`src/rtl/fault_confine_fsm.sv`:
```
// CAN fault-confinement state machine: error-active / error-passive / bus-off
// tracking, bus-off recovery via seq11 edges, and the TEC/REC clear strobe.
module fault_confine_fsm #(
    parameter int RECOVER_CNT = 128,
    parameter int CNT_W       = 8,
    parameter int RST_CYCLES  = 2
) (
    input  logic             clock,
    input  logic             reset,
    input  logic             tec_lt96,
    input  logic             tec_ge96,
    input  logic             tec_ge128,
    input  logic             tec_ge256,
    input  logic             rec_ge96,
    input  logic             rec_ge128,
    input  logic             seq11,
    output logic             erroractive,
    output logic             errorpassive,
    output logic             busoff,
    output logic             warning,
    output logic             cnt_rst_n,
    output logic [CNT_W-1:0] recovercount,
    output logic             fault_irq
);

    localparam int RC_W = (RST_CYCLES > 1) ? $clog2(RST_CYCLES) : 1;

    typedef enum logic [1:0] {ERRACT, ERRPAS, BUSOFF, RSTCNT} state_t;

    state_t           r_state, w_next;
    logic             r_seq11_q;
    logic [CNT_W-1:0] r_count, w_count;
    logic [RC_W-1:0]  r_rcnt, w_rcnt;
    logic             r_warning, r_irq, r_cnt_rst_n;
    logic             w_edge, w_bus_next, w_irq, w_warning;
    logic             w_unused;

    // tec_lt96 carries no information beyond tec_ge96 for confinement decisions.
    assign w_unused = tec_lt96;
    assign w_edge   = seq11 & ~r_seq11_q;

    // Confinement group: error-active, error-passive, or bus-off (BUSOFF and RSTCNT).
    function automatic logic [1:0] group_of(input state_t s);
        case (s)
            ERRACT:  group_of = 2'd0;
            ERRPAS:  group_of = 2'd1;
            default: group_of = 2'd2;
        endcase
    endfunction

    always_comb begin
        w_next  = r_state;
        w_count = r_count;
        w_rcnt  = r_rcnt;
        case (r_state)
            ERRACT: begin
                w_count = '0;
                if (tec_ge256)                   w_next = BUSOFF;
                else if (tec_ge128 || rec_ge128) w_next = ERRPAS;
            end
            ERRPAS: begin
                w_count = '0;
                if (tec_ge256)                      w_next = BUSOFF;
                else if (!tec_ge128 && !rec_ge128)  w_next = ERRACT;
            end
            BUSOFF: begin
                w_rcnt = '0;
                if (w_edge && (r_count != CNT_W'(RECOVER_CNT))) begin
                    w_count = r_count + 1'b1;
                    if (w_count == CNT_W'(RECOVER_CNT)) w_next = RSTCNT;
                end
            end
            RSTCNT: begin
                if (r_rcnt == RC_W'(RST_CYCLES - 1)) begin
                    w_next  = ERRACT;
                    w_count = '0;
                    w_rcnt  = '0;
                end else begin
                    w_rcnt = r_rcnt + 1'b1;
                end
            end
            default: w_next = ERRACT;
        endcase
    end

    assign w_bus_next = (w_next == BUSOFF) || (w_next == RSTCNT);
    assign w_irq      = group_of(w_next) != group_of(r_state);
    // Warning is masked against the state being entered so it drops with busoff.
    assign w_warning  = (tec_ge96 | rec_ge96) & ~w_bus_next;

    always_ff @(posedge clock) begin
        if (!reset) begin
            r_state     <= ERRACT;
            r_seq11_q   <= 1'b0;
            r_count     <= '0;
            r_rcnt      <= '0;
            r_warning   <= 1'b0;
            r_irq       <= 1'b0;
            r_cnt_rst_n <= 1'b1;
        end else begin
            r_state     <= w_next;
            r_seq11_q   <= seq11;
            r_count     <= w_count;
            r_rcnt      <= w_rcnt;
            r_warning   <= w_warning;
            r_irq       <= w_irq;
            r_cnt_rst_n <= (w_next != RSTCNT);
        end
    end

    assign erroractive  = (r_state == ERRACT);
    assign errorpassive = (r_state == ERRPAS);
    assign busoff       = (r_state == BUSOFF) || (r_state == RSTCNT);
    assign warning      = r_warning;
    assign cnt_rst_n    = r_cnt_rst_n;
    assign recovercount = r_count;
    assign fault_irq    = r_irq;

endmodule

```
`config.mk`:
```
export PLATFORM = asap7
export DESIGN_NAME = fault_confine_fsm
export DESIGN_NICKNAME = d
export VERILOG_FILES = /design/src/rtl/fault_confine_fsm.sv
export SDC_FILE = /design/constraint.sdc
export NUM_CORES = 1
export LEC_CHECK = 0
export ABC_CLOCK_PERIOD_IN_PS = 330
export BUFFER_PORTS_ARGS = -buffer_cell BUFx4_ASAP7_75t_R
export CAP_MARGIN = 20
export CORE_ASPECT_RATIO = 0.8
export CORE_MARGIN = 1
export CORE_UTILIZATION = 51
export CORNER = TC
export CTS_CLUSTER_SIZE = 40
export DETAILED_ROUTE_END_ITERATION = 7
export PLACE_DENSITY = 0.77
export SLEW_MARGIN = 20
export SYNTH_ARGS = -nofsm -noshare
export SYNTH_HDL_FRONTEND = slang
export SYNTH_SLANG_ARGS = --single-unit
```
`constraint.sdc`:
```
# times in ps, capacitances in fF
create_clock -name clock -period 330 [get_ports clock]
set_input_delay 33 -clock clock [delete_from_list [all_inputs] [get_ports clock]]
set_output_delay 33 -clock clock [all_outputs]
set_load 2 [all_outputs]
```
# Yosys cells after proc, flatten, opt, wreduce, memory -nomap -nowiden

Cells that the tools add are included.

Register bits after elaboration: 15
Bits in latches: 0
Bits in writable memories: 0
ROM bits: 0
Output and inout bits: 14
Memories kept: 0

$add $sub $neg: 2
Multipliers: 0
Div/mod/pow operators: 0
Magnitude comparators: 0
Equality and inequality tests: 12
Shift-type cells: 0
Mux-type cells: 15
Bitwise logic cells: 5
Reductions and logical operators: 12

Operators by type and width:

| kind                | number |
|---|---|
| $pmux 8 s3          | 1 |
| $mux 8              | 2 |
| $mux 2              | 7 |
| $add 8x1->8 const B | 1 |
| $eq 2x2->1 const B  | 4 |
| $eq 8x8->1 const B  | 1 |
| $ne 8x8->1 const B  | 1 |
| $pmux 2 s2          | 2 |
| $pmux 2 s4          | 1 |
| $ne 2x2->1 const B  | 3 |
| $eq 2x1->1 const B  | 2 |
| $logic_not 2->1     | 2 |
| $logic_or 1x1->1    | 3 |
| $and 1x1->1         | 2 |
| $logic_and 1x1->1   | 2 |
| $logic_not 1->1     | 2 |
| $ne 2x2->1          | 1 |
| $not 1->1           | 2 |
| $pmux 1 s2          | 1 |
| $reduce_and 2->1    | 1 |
| $reduce_bool 2->1   | 1 |
| $reduce_or 2->1     | 1 |
| $add 1x1->1 const B | 1 |
| $mux 1              | 1 |
| $or 1x1->1          | 1 |

# Logic depth before layout (Yosys ltp)

Gate-level depths: netlist of the first run.

Depth after elaboration: 9
Mapped depth: 6
Depth with buffers taken out: 4

# Worst setup path before layout of the first run

OpenSTA, ideal clock, no wires.

Path kind: register -> register
Start point: reg r_count[3] (netlist: recovercount[3])
End point: reg r_count[7] (netlist: recovercount[7])
Library setup time: 20.3 ps
Data arrival time: 229.1 ps
Setup slack: 80.6 ps
Cell stages (with the launch flop): 7
Period minus slack after synthesis: 249.4 ps
Cells stage by stage: DFFHQNx1 -> BUFx6f -> OR5x1 -> BUFx3 -> OR5x1 -> OAI21x1 -> AO32x2

Cells in the longest elaborated chain, start to end: 4
Elaborated cells between the ends (all ways): 7

Ends and longest elaborated chain:

| what                                                                | line | RTL |
|---|---|---|
| from (decl)                                                         | 32   | `logic [CNT_W-1:0] r_count, w_count;` |
| from (signal assigned)                                              | 103  | `r_count <= w_count;` |
| parallel branches: the longest is 4 deep, another holds $add 8x1->8 | n/a  |  |

Parallel ways; which one is timed is not known. The select of a mux whose other input is x is not followed.
A chain may end at the register's enable or synchronous reset.

# Final worst setup path of the first run

Same ends and word-level chain as after synthesis.

==> results of run 1 <==
-- through the flow --
step	cell area (sq um)	setup WS (ps)	power, mW	hold slack [ps]
2_1_floorplan	13.4	80.6	0.0700	40.0
3_3_place_gp	16.0	70.9	0.0760	63.4
3_5_place_dp	16.0	68.3	0.0761	63.1
4_1_cts	16.2	69.3	0.104	11.6
5_1_grt	16.2	64.5	0.107	10.6
6_report	16.2	66.4	0.103	11.8
-- cell usage in the layout, fill, tap and decap left out --
cell and count:
OR2x2 2, AND4x2 1, INVx1 18, AND2x2 10
AND5x1 2, OR5x1 3, OR3x1 6, AO211x2 1
NOR2x1 3, DFFHQNx1 15, AO31x2 3, OR4x2 1
BUFx3 1, OR4x1 1, AOI21x1 1, AO22x1 1
AND4x1 3, AND3x1 6, NOR3x1 1, NAND2x1 5
AO32x1 1, BUFx4 21, AO32x2 1, OA211x2 5
BUFx2 4, AO21x1 4, OA21x2 6, OAI21x1 4
-- state kept, by name, summed over array words and instances, names as in the netlist --
register,count
cnt_rst_n,1
fault_irq,1
r_rcnt,1
r_seq11_q,1
r_state,2
recovercount,8
warning,1
-- area by class of cell --
type,count,area share (%)
clock buffer,4,1.80
inverter,18,4.85
multi-input combinational,71,46.9
sequential,15,26.9
tap,32,5.75
timing repair buffer,22,13.7
-- power by group through the flow --
| stage | sequential (mW) | combinational [mW] | clock (mW) |
|---|---|---|---|
| global placement | 0.0594 | 0.0166 | 0 |
| CTS | 0.0572 | 0.0167 | 0.0300 |
| global route | 0.0574 | 0.0174 | 0.0319 |
| detailed placement | 0.0594 | 0.0167 | 0 |
| floorplan | 0.0582 | 0.0118 | 0 |
| finish | 0.0572 | 0.0167 | 0.0296 |
-- how the worst max path moves through the flow --
stage	start	to	cells past startpoint
2_1_floorplan	recovercount[3]	recovercount[7]	6
3_3_place_gp	recovercount[3]	recovercount[7]	4
3_5_place_dp	recovercount[3]	recovercount[7]	4
4_1_cts	recovercount[3]	recovercount[7]	4
5_1_grt	recovercount[3]	recovercount[7]	4
6_report	recovercount[3]	recovercount[7]	4
-- cells in the mapped netlist --
cell type / instances / area share, %
AO31x2: 3 / 5.2
DFFHQNx1: 15 / 33
AND4x2: 1 / 0.87
AO21x1: 4 / 2.6
OR4x1: 1 / 0.76
OR4x2: 1 / 0.87
AND3x1: 6 / 3.9
AND5x1: 2 / 1.7
AO32x1: 1 / 0.87
OR2x2: 2 / 1.3
AOI21x1: 1 / 0.87
OAI21x1: 4 / 3.5
BUFx6f: 2 / 2.2
AO211x2: 1 / 1.7
OR5x1: 3 / 2.6
BUFx2: 3 / 1.6
OA21x2: 6 / 4.6
INVx1: 18 / 5.9
AND2x2: 10 / 6.5
BUFx3: 1 / 0.65
OA211x2: 5 / 4.4
NOR3x1: 1 / 1.2
NAND2x1: 5 / 3.3
NOR2x1: 3 / 2.0
AO32x2: 1 / 0.98
AND4x1: 3 / 2.3
AO22x1: 1 / 0.98
OR3x1: 6 / 3.9
-- layer usage --
| metal | up-vias | wire length (microns) | track usage (%) |
|---|---|---|---|
| M7 | - | 0 | 0 |
| M6 | 0 | 0 | 0 |
| M5 | 0 | 13 | 2.40 |
| M4 | 21 | 28 | 3.05 |
| M3 | 72 | 112 | 11.8 |
| M2 | 531 | 90 | 14.1 |
| M1 | 426 | - | - |
-- kinds of logic after synthesis --
| family | after synthesis | synth area share (%) |
|---|---|---|
| AOI/OAI and AO/OA | 27 | 25.7 |
| buffers and inverters | 24 | 10.3 |
| DFF | 15 | 32.7 |
| and+or+nand+nor | 44 | 31.3 |
==> results.ini, run 1 <==
[outcome]
status=finished, final reports clean

[hold_path]
holdPathEnd=cnt_rst_n
min_path_type=in -> reg
min_from=reset
whs_path_depth=2

[yosys]
syn_inst=110
synth.distinct_cells=28
synth_seq_cells=15
syn_nets=119
synth.avg_cell_area_sq_um=0.122
seq_area_frac_synth_pct=32.7
synth.cell_area_sq_um=13.4
ys_warn_count=1

[timing]
final_hold_viol_count=0
maxSlewHeadroom_pct=73.1
slew_violations=0
tightest_slew_ps=86.1
rsz0062_at_grt=no
finalCritPeriodShare_pct=79.9
finalCriticalPeriod_ps=264
skew_ps=3.37
fmax_mhz=3790
setup_viol=0
tns_ps=0

[power_and_ir_drop]
clkPwrFrac_pct=28.6
p_switching_mw=0.0270
swShare_pct=26.1
max-vdd-ir-drop_mv=3.10
powerDensity_nw_per_um2=6370
pwr-share-seq_pct=55.3
comb_power_share_pct=16.1
intPower_mw=0.0764
p_leak_nw=16.0

[floorplan]
core_sq_um=24.5
rows=16
die_h_microns=6.58
dieArea_sq_um=50.9
start_util_pct=54.6
io_pins=23
die_w_microns=7.73

[cells_and_area]
fin_util_pct=66.3
multiInputGateArea_sq_um=7.63
n_antenna_cell=0
drive_above_1_share_pct=43.1
post_layout_nonfiller_instances=162
nets=140
syn2layout_area_growth_pct=21.4
seqCellArea_sq_um=4.37
fill_cells=140

[critical_path]
worstPathRequired_ps=362
r2r_end=recovercount[7]
cp.arrival_ps=295
crit_chain=OR5x1 -> OR5x1 -> OAI21x1 -> AO32x2
reg2regPathDepth=4
r2r_slack_ps=66
cp-end-kind=flip-flop
cpMostUsedCell=OR5x1
critPathBufInv=0
worst_path_largest_cell_delay_ps=78
path_class=reg -> reg
worstSetupStartpointType=flip-flop
path_delay_family=simple AND/OR/NAND/NOR gates
regToRegStartpoint=recovercount[3]
critPathSlowestCell=DFFHQNx1
path_max_fanout=7

[drt]
wl_per_cell_microns=1.51
drt_wl_total_microns=245
drc=0
ant_nets=0
first_iter_violations=12
vias_per_cell=6.48
vias=1050
firstDrtPassIters=2

[clocking]
cts_hold_buf=0
cts.clk_slew.worst_paths_ps=28
max-clock-path-buffers=2
clk_latency_ps=44
htree_levels=1
cts_tree=built
cts-root-buf=BUFx2
post-cts-setup-buffer-count=0
cts.sinks=15
cts_resized=0
cts_made_buffers=3

[job]
drv_cap=0

[place]
dp_hpwl_microns=193
dp_cells=158
place.gp.congestion=0.467
place.port_buffers=21

[global_route]
grt_first_pass_wirelength_microns=414
first_global_vias=993
overflow=0
track_usage_pct=6.38
grt_max_degree=16

(Power assumes the default switching activity.)
==> inputs of run 2 (changes only) <==
ABC_CLOCK_PERIOD_IN_PS = 265   (was 330)
clock period = 265 ps   (was 330 ps; I/O delays follow)
==> run 2 against run 1 <==
  * Combinational power increased by 38%
  * Clock-buffer cell count unchanged
  * Critical endpoint is now r_state[0]
  * Critical path depth is 1 higher
  * Sequential share of layout area is 0.57 points lower
  * Via count increased by 4.7%
  * Non-clock buffer count rose by 4
  * Largest cell class unchanged
  * Worst hold slack worse by 4.2 ps
==> results.ini, run 2 (synthesized netlist as in run 1, its figures left out) <==
[critical_path]
regToRegStartpoint=recovercount[1]  ; was recovercount[3]
crit_start=recovercount[1]  ; was recovercount[3]
cp.arrival_ps=273  ; was 295 ps
worstPathRequired_ps=297  ; was 362 ps
path_class=reg -> reg  ; unchanged
cp-end-kind=flip-flop  ; unchanged
worstSetupStartpointType=flip-flop  ; unchanged
path_max_fanout=8  ; was 7

[cells_and_area]
layout_common_cells=BUFx4, INVx1, DFFHQNx1, AND2x2  ; unchanged
final_common_cell=BUFx4  ; unchanged
fin_util_pct=67.7  ; was 66.3%
largest_reg_flops=8  ; unchanged
syn2layout_area_growth_pct=24.0  ; was 21.4%
seqCellArea_sq_um=4.37  ; unchanged
fill_cells=132  ; was 140
post_layout_nonfiller_instances=166  ; was 162
drive_above_1_share_pct=44.8  ; was 43.1%
n_antenna_cell=0  ; unchanged
nets=144  ; was 140
multiInputGateArea_sq_um=7.63  ; unchanged

[hold_path]
min_path_type=in -> reg  ; unchanged
min_from=reset  ; unchanged

[timing]
maxSlewHeadroom_pct=80.9  ; was 73.1%
rsz0062_at_grt=no  ; unchanged
slew_violations=0  ; unchanged
holdWs_ps=7.67  ; was 11.8 ps
final_hold_viol_count=0  ; unchanged
tightest_slew_ps=61.1  ; was 86.1 ps
skew_ps=3.42  ; was 3.37 ps
fmax_mhz=4150  ; was 3790 MHz
finalWorstSetupSlack_ps=23.9  ; was 66.4 ps
setup_viol=0  ; unchanged
finalCriticalPeriod_ps=241  ; was 264 ps
tns_ps=0  ; unchanged
finalCritPeriodShare_pct=91.0  ; was 79.9%

[drt]
wl_per_cell_microns=1.56  ; was 1.51 microns
first_iter_violations=30  ; was 12
drc=0  ; unchanged
vias=1099  ; was 1050
ant_nets=0  ; unchanged
vias_per_cell=6.62  ; was 6.48
drt_wl_total_microns=259  ; was 245 microns
firstDrtPassIters=2  ; unchanged

[outcome]
status=finished, final reports clean  ; unchanged

[place]
dp_hpwl_microns=204  ; was 193 microns
pre_cts_ws_ps=26.5  ; was 68.3 ps
place.gp.congestion=0.465  ; was 0.467
place.port_buffers=21  ; unchanged
dp_cells=162  ; was 158

[global_route]
first_global_vias=1009  ; was 993
grt_max_degree=16  ; unchanged
grt_first_pass_wirelength_microns=428  ; was 414 microns
overflow=0  ; unchanged
track_usage_pct=6.62  ; was 6.38%

[clocking]
cts_resized=0  ; unchanged
max-clock-path-buffers=2  ; unchanged
cts.clk_slew.worst_paths_ps=27  ; was 28 ps
cts_hold_buf=0  ; unchanged
clk_latency_ps=44  ; about the same
cts_tree=built  ; unchanged
cts.sinks=15  ; unchanged
cts-root-buf=BUFx2  ; unchanged
cts_made_buffers=3  ; unchanged
post-cts-setup-buffer-count=0  ; unchanged
htree_levels=1  ; unchanged

[floorplan]
io_pins=23  ; unchanged
dieArea_sq_um=50.9  ; unchanged
die_w_microns=7.73  ; unchanged
start_util_pct=54.6  ; unchanged
rows=16  ; unchanged
die_h_microns=6.58  ; unchanged
core_sq_um=24.5  ; unchanged

[power_and_ir_drop]
p_leak_nw=16.6  ; was 16.0 nW
powerDensity_nw_per_um2=7810  ; was 6370 nW/um^2
max-vdd-ir-drop_mv=3.98  ; was 3.10 mV

[job]
drv_cap=0  ; unchanged

run 2: cell count changes in the layout (fill, tap and decap cells not counted), sizes merged:
cell / change
BUF: +4
run 2: routing by layer:
layer	global-route usage (%)	vias to the layer above	wire, microns
M1	-	434	-
M2	15.4	572	104
M3	11.9	74	117
M4	3.21	19	27
M5	2.06	0	10
M6	0	0	0
M7	0	-	0
run 2: worst max-delay path, cell delays in order (launching register included):
cell      delay, ps
DFFHQNx1         77
OR5x1            56
BUFx3            27
NOR2x1           19
AO31x2           27
OA21x2           22
run 2: final timing paths:
check                     to  slack [ps]  cells after the start
setup / recovery  r_state[0]          24                      5
hold / removal     cnt_rst_n           8                      2
setup reg to reg  r_state[0]          24                      5
hold reg to reg    cnt_rst_n          79                      2
run 2: cell type report:
class	count	area share (%)
Tap cell	32	5.62
Sequential cell	15	26.4
Clock buffer	4	1.76
Multi-Input combinational cell	71	46.0
Inverter	18	4.75
Timing Repair Buffer	26	15.6
run 2: report_power, final:
part	internal [mW]	leakage [nW]	switching, mW
Clock	0.0154	0.273	0.0213
Sequential	0.0684	3.32	0.00162
Combinational	0.0120	13.1	0.0109
Total	0.0958	16.6	0.0338
run 2: metrics by stage:
| step | cell area, sq um | power (mW) |
|---|---|---|
| final | 16.6 | 0.130 |
| after global routing | 16.6 | 0.133 |
| after CTS | 16.6 | 0.130 |
| after global placement | 16.3 | 0.0954 |
| after detailed placement | 16.3 | 0.0957 |
| after floorplan | 13.4 | 0.0872 |
==> inputs of run 3 (changes only) <==
--- a/config.mk
+++ b/config.mk
@@ -11,3 +11,3 @@
 export CORE_ASPECT_RATIO = 0.8
-export CORE_MARGIN = 1
+export CORE_MARGIN = 2
 export CORE_UTILIZATION = 51
==> constraint.sdc (replaced) <==
# times in ps, capacitances in fF
create_clock -name clock -period 265 [get_ports clock]
set_input_delay 53 -clock clock [delete_from_list [all_inputs] [get_ports clock]]
set_output_delay 53 -clock clock [all_outputs]
set_load 2 [all_outputs]
==> run 3 against run 2 <==
  * Maximum frequency shrank 1.7%
  * Clock skew grew 0.094 ps
  * Sequential power is essentially flat
  * Sequential share of layout area is the same
  * Clock power grew 2%
  * Critical path depth shrank 2
  * Register-to-register slack gained 3 ps
  * Worst hold slack gained 24 ps
  * Power grew 0.47%
  * Via count shrank 2.8%
  * Final cell count is the same
==> results.ini, run 3 (synthesized netlist as in run 1, its figures left out) <==
[outcome]
status=finished, final reports clean  ; unchanged

[cells_and_area]
n_antenna_cell=0  ; unchanged
final_common_cell=BUFx4  ; unchanged
fin_util_pct=67.7  ; unchanged
syn2layout_area_growth_pct=24.0  ; unchanged
fill_cells=141  ; was 132
fin_area_sq_um=16.6  ; unchanged
nets=144  ; unchanged
layout_common_cells=BUFx4, INVx1, DFFHQNx1, AND2x2  ; unchanged
largest_reg_flops=8  ; unchanged
drive_above_1_share_pct=44.8  ; unchanged

[drt]
wl_per_cell_microns=1.63  ; was 1.56 microns
drc=0  ; unchanged
first_iter_violations=38  ; was 30
ant_nets=0  ; unchanged
vias=1068  ; was 1099
drt_wl_total_microns=271  ; was 259 microns
vias_per_cell=6.43  ; was 6.62
firstDrtPassIters=2  ; unchanged

[global_route]
grt_first_pass_wirelength_microns=454  ; was 428 microns
overflow=0  ; unchanged
grt_max_degree=16  ; unchanged
track_usage_pct=4.07  ; was 6.62%
first_global_vias=985  ; was 1009

[power_and_ir_drop]
p_leak_nw=16.6  ; unchanged
max-vdd-ir-drop_mv=4.15  ; was 3.98 mV
swShare_pct=26.4  ; was 26.1%
intPower_mw=0.0958  ; about the same
pwr-share-seq_pct=53.8  ; was 54.1%
powerDensity_nw_per_um2=7850  ; was 7810 nW/um^2
p_total_mw=0.130  ; about the same
p_switching_mw=0.0344  ; was 0.0338 mW
clkPwrFrac_pct=28.7  ; was 28.2%
comb_power_share_pct=17.5  ; was 17.7%

[job]
drv_cap=0  ; unchanged

[clocking]
max-clock-path-buffers=2  ; unchanged
cts_tree=built  ; unchanged
cts_resized=0  ; unchanged
post-cts-setup-buffer-count=0  ; unchanged
cts.sinks=15  ; unchanged
htree_levels=1  ; unchanged
cts-root-buf=BUFx2  ; unchanged
cts_made_buffers=3  ; unchanged
clk_latency_ps=44  ; about the same
cts.clk_slew.worst_paths_ps=28  ; was 27 ps
cts_hold_buf=0  ; unchanged

[place]
place.port_buffers=21  ; unchanged
dp_hpwl_microns=222  ; was 204 microns
placedInstanceArea_sq_um=16.3  ; unchanged
place.gp.congestion=0.474  ; was 0.465
pre_cts_ws_ps=30.4  ; was 26.5 ps

[critical_path]
path_max_fanout=10  ; was 8
path_class=reg -> out  ; was reg -> reg
cp.arrival_ps=192  ; was 273 ps
r2r_slack_ps=27  ; was 24 ps
worstPathRequired_ps=212  ; was 297 ps
regToRegStartpoint=recovercount[0]  ; was recovercount[1]
cp-end-kind=output pin  ; was flip-flop
r2r_end=recovercount[5]  ; was r_state[0]
reg2regPathDepth=4  ; was 5
worstSetupStartpointType=flip-flop  ; unchanged

[floorplan]
core_sq_um=24.5  ; unchanged
rows=16  ; unchanged
die_w_microns=9.73  ; was 7.73 microns
start_util_pct=54.6  ; unchanged
io_pins=23  ; unchanged
dieArea_sq_um=83.5  ; was 50.9 sq um
die_h_microns=8.58  ; was 6.58 microns

[timing]
finalCritPeriodShare_pct=92.6  ; was 91.0%
slew_violations=0  ; unchanged
tightest_slew_ps=60.3  ; was 61.1 ps
rsz0062_at_grt=no  ; unchanged
tns_ps=0  ; unchanged
finalWorstSetupSlack_ps=19.7  ; was 23.9 ps
final_hold_viol_count=0  ; unchanged
setup_viol=0  ; unchanged
finalCriticalPeriod_ps=245  ; was 241 ps
skew_ps=3.51  ; was 3.42 ps
maxSlewHeadroom_pct=81.1  ; was 80.9%
fmax_mhz=4080  ; was 4150 MHz

[hold_path]
min_path_type=in -> reg  ; unchanged
holdPathEnd=cnt_rst_n  ; unchanged
whs_path_depth=2  ; unchanged
min_from=reset  ; unchanged

==> run 3: cell counts in the layout (fill, tap and decap cells not counted) <==
Identical to the previous run, type by type.
==> run 3: how the worst max path moves through the flow <==
stage	startpoint	endpoint	slack (ps)	depth (start not counted)
after floorplan	recovercount[3]	recovercount[7]	16	6
after global placement	recovercount[3]	recovercount[5]	32	5
after detailed placement	recovercount[1]	recovercount[7]	30	4
after CTS	r_state[1]	errorpassive	20	3
after global routing	r_state[1]	errorpassive	12	3
final	r_state[1]	errorpassive	20	3
==> run 3: per-stage QoR <==
step           hold WS [ps]  instances
6_report               32.1        166
5_1_grt                31.2        166
4_1_cts                32.0        166
3_5_place_dp           82.1        162
3_3_place_gp           80.2        162
2_1_floorplan          60.0        110
==> run 3: power by group through the flow <==
stage | Combinational, mW | Clock [mW] | Sequential, mW
floorplan | 0.0147 | 0 | 0.0725
global placement | 0.0228 | 0 | 0.0728
detailed placement | 0.0229 | 0 | 0.0729
CTS | 0.0230 | 0.0373 | 0.0701
global route | 0.0239 | 0.0401 | 0.0702
finish | 0.0228 | 0.0374 | 0.0701
==> run 3: critical path, cell delays in order, from the launching register on <==
cell	delay, ps
DFFHQNx1	64
BUFx3	33
AND2x2	24
BUFx4	26
==> run 3: per-layer routing <==
| metal | GRT usage [%] | wire length [microns] | share of wire (%) |
|---|---|---|---|
| M7 | 0 | 0 | 0 |
| M6 | 0 | 0 | 0 |
| M5 | 1.35 | 13 | 4.8 |
| M4 | 1.94 | 25 | 9.2 |
| M3 | 7.65 | 130 | 48 |
| M2 | 8.86 | 102 | 38 |
==> run 3: area by class of cell <==
| cell class | instances | area [sq um] | area share [%] |
|---|---|---|---|
| sequential | 15 | 4.37 | 26.4 |
| inverter | 18 | 0.787 | 4.75 |
| clock buffer | 4 | 0.292 | 1.76 |
| multi-input combinational | 71 | 7.63 | 46.0 |
| tap | 32 | 0.933 | 5.62 |
| timing repair buffer | 26 | 2.58 | 15.6 |
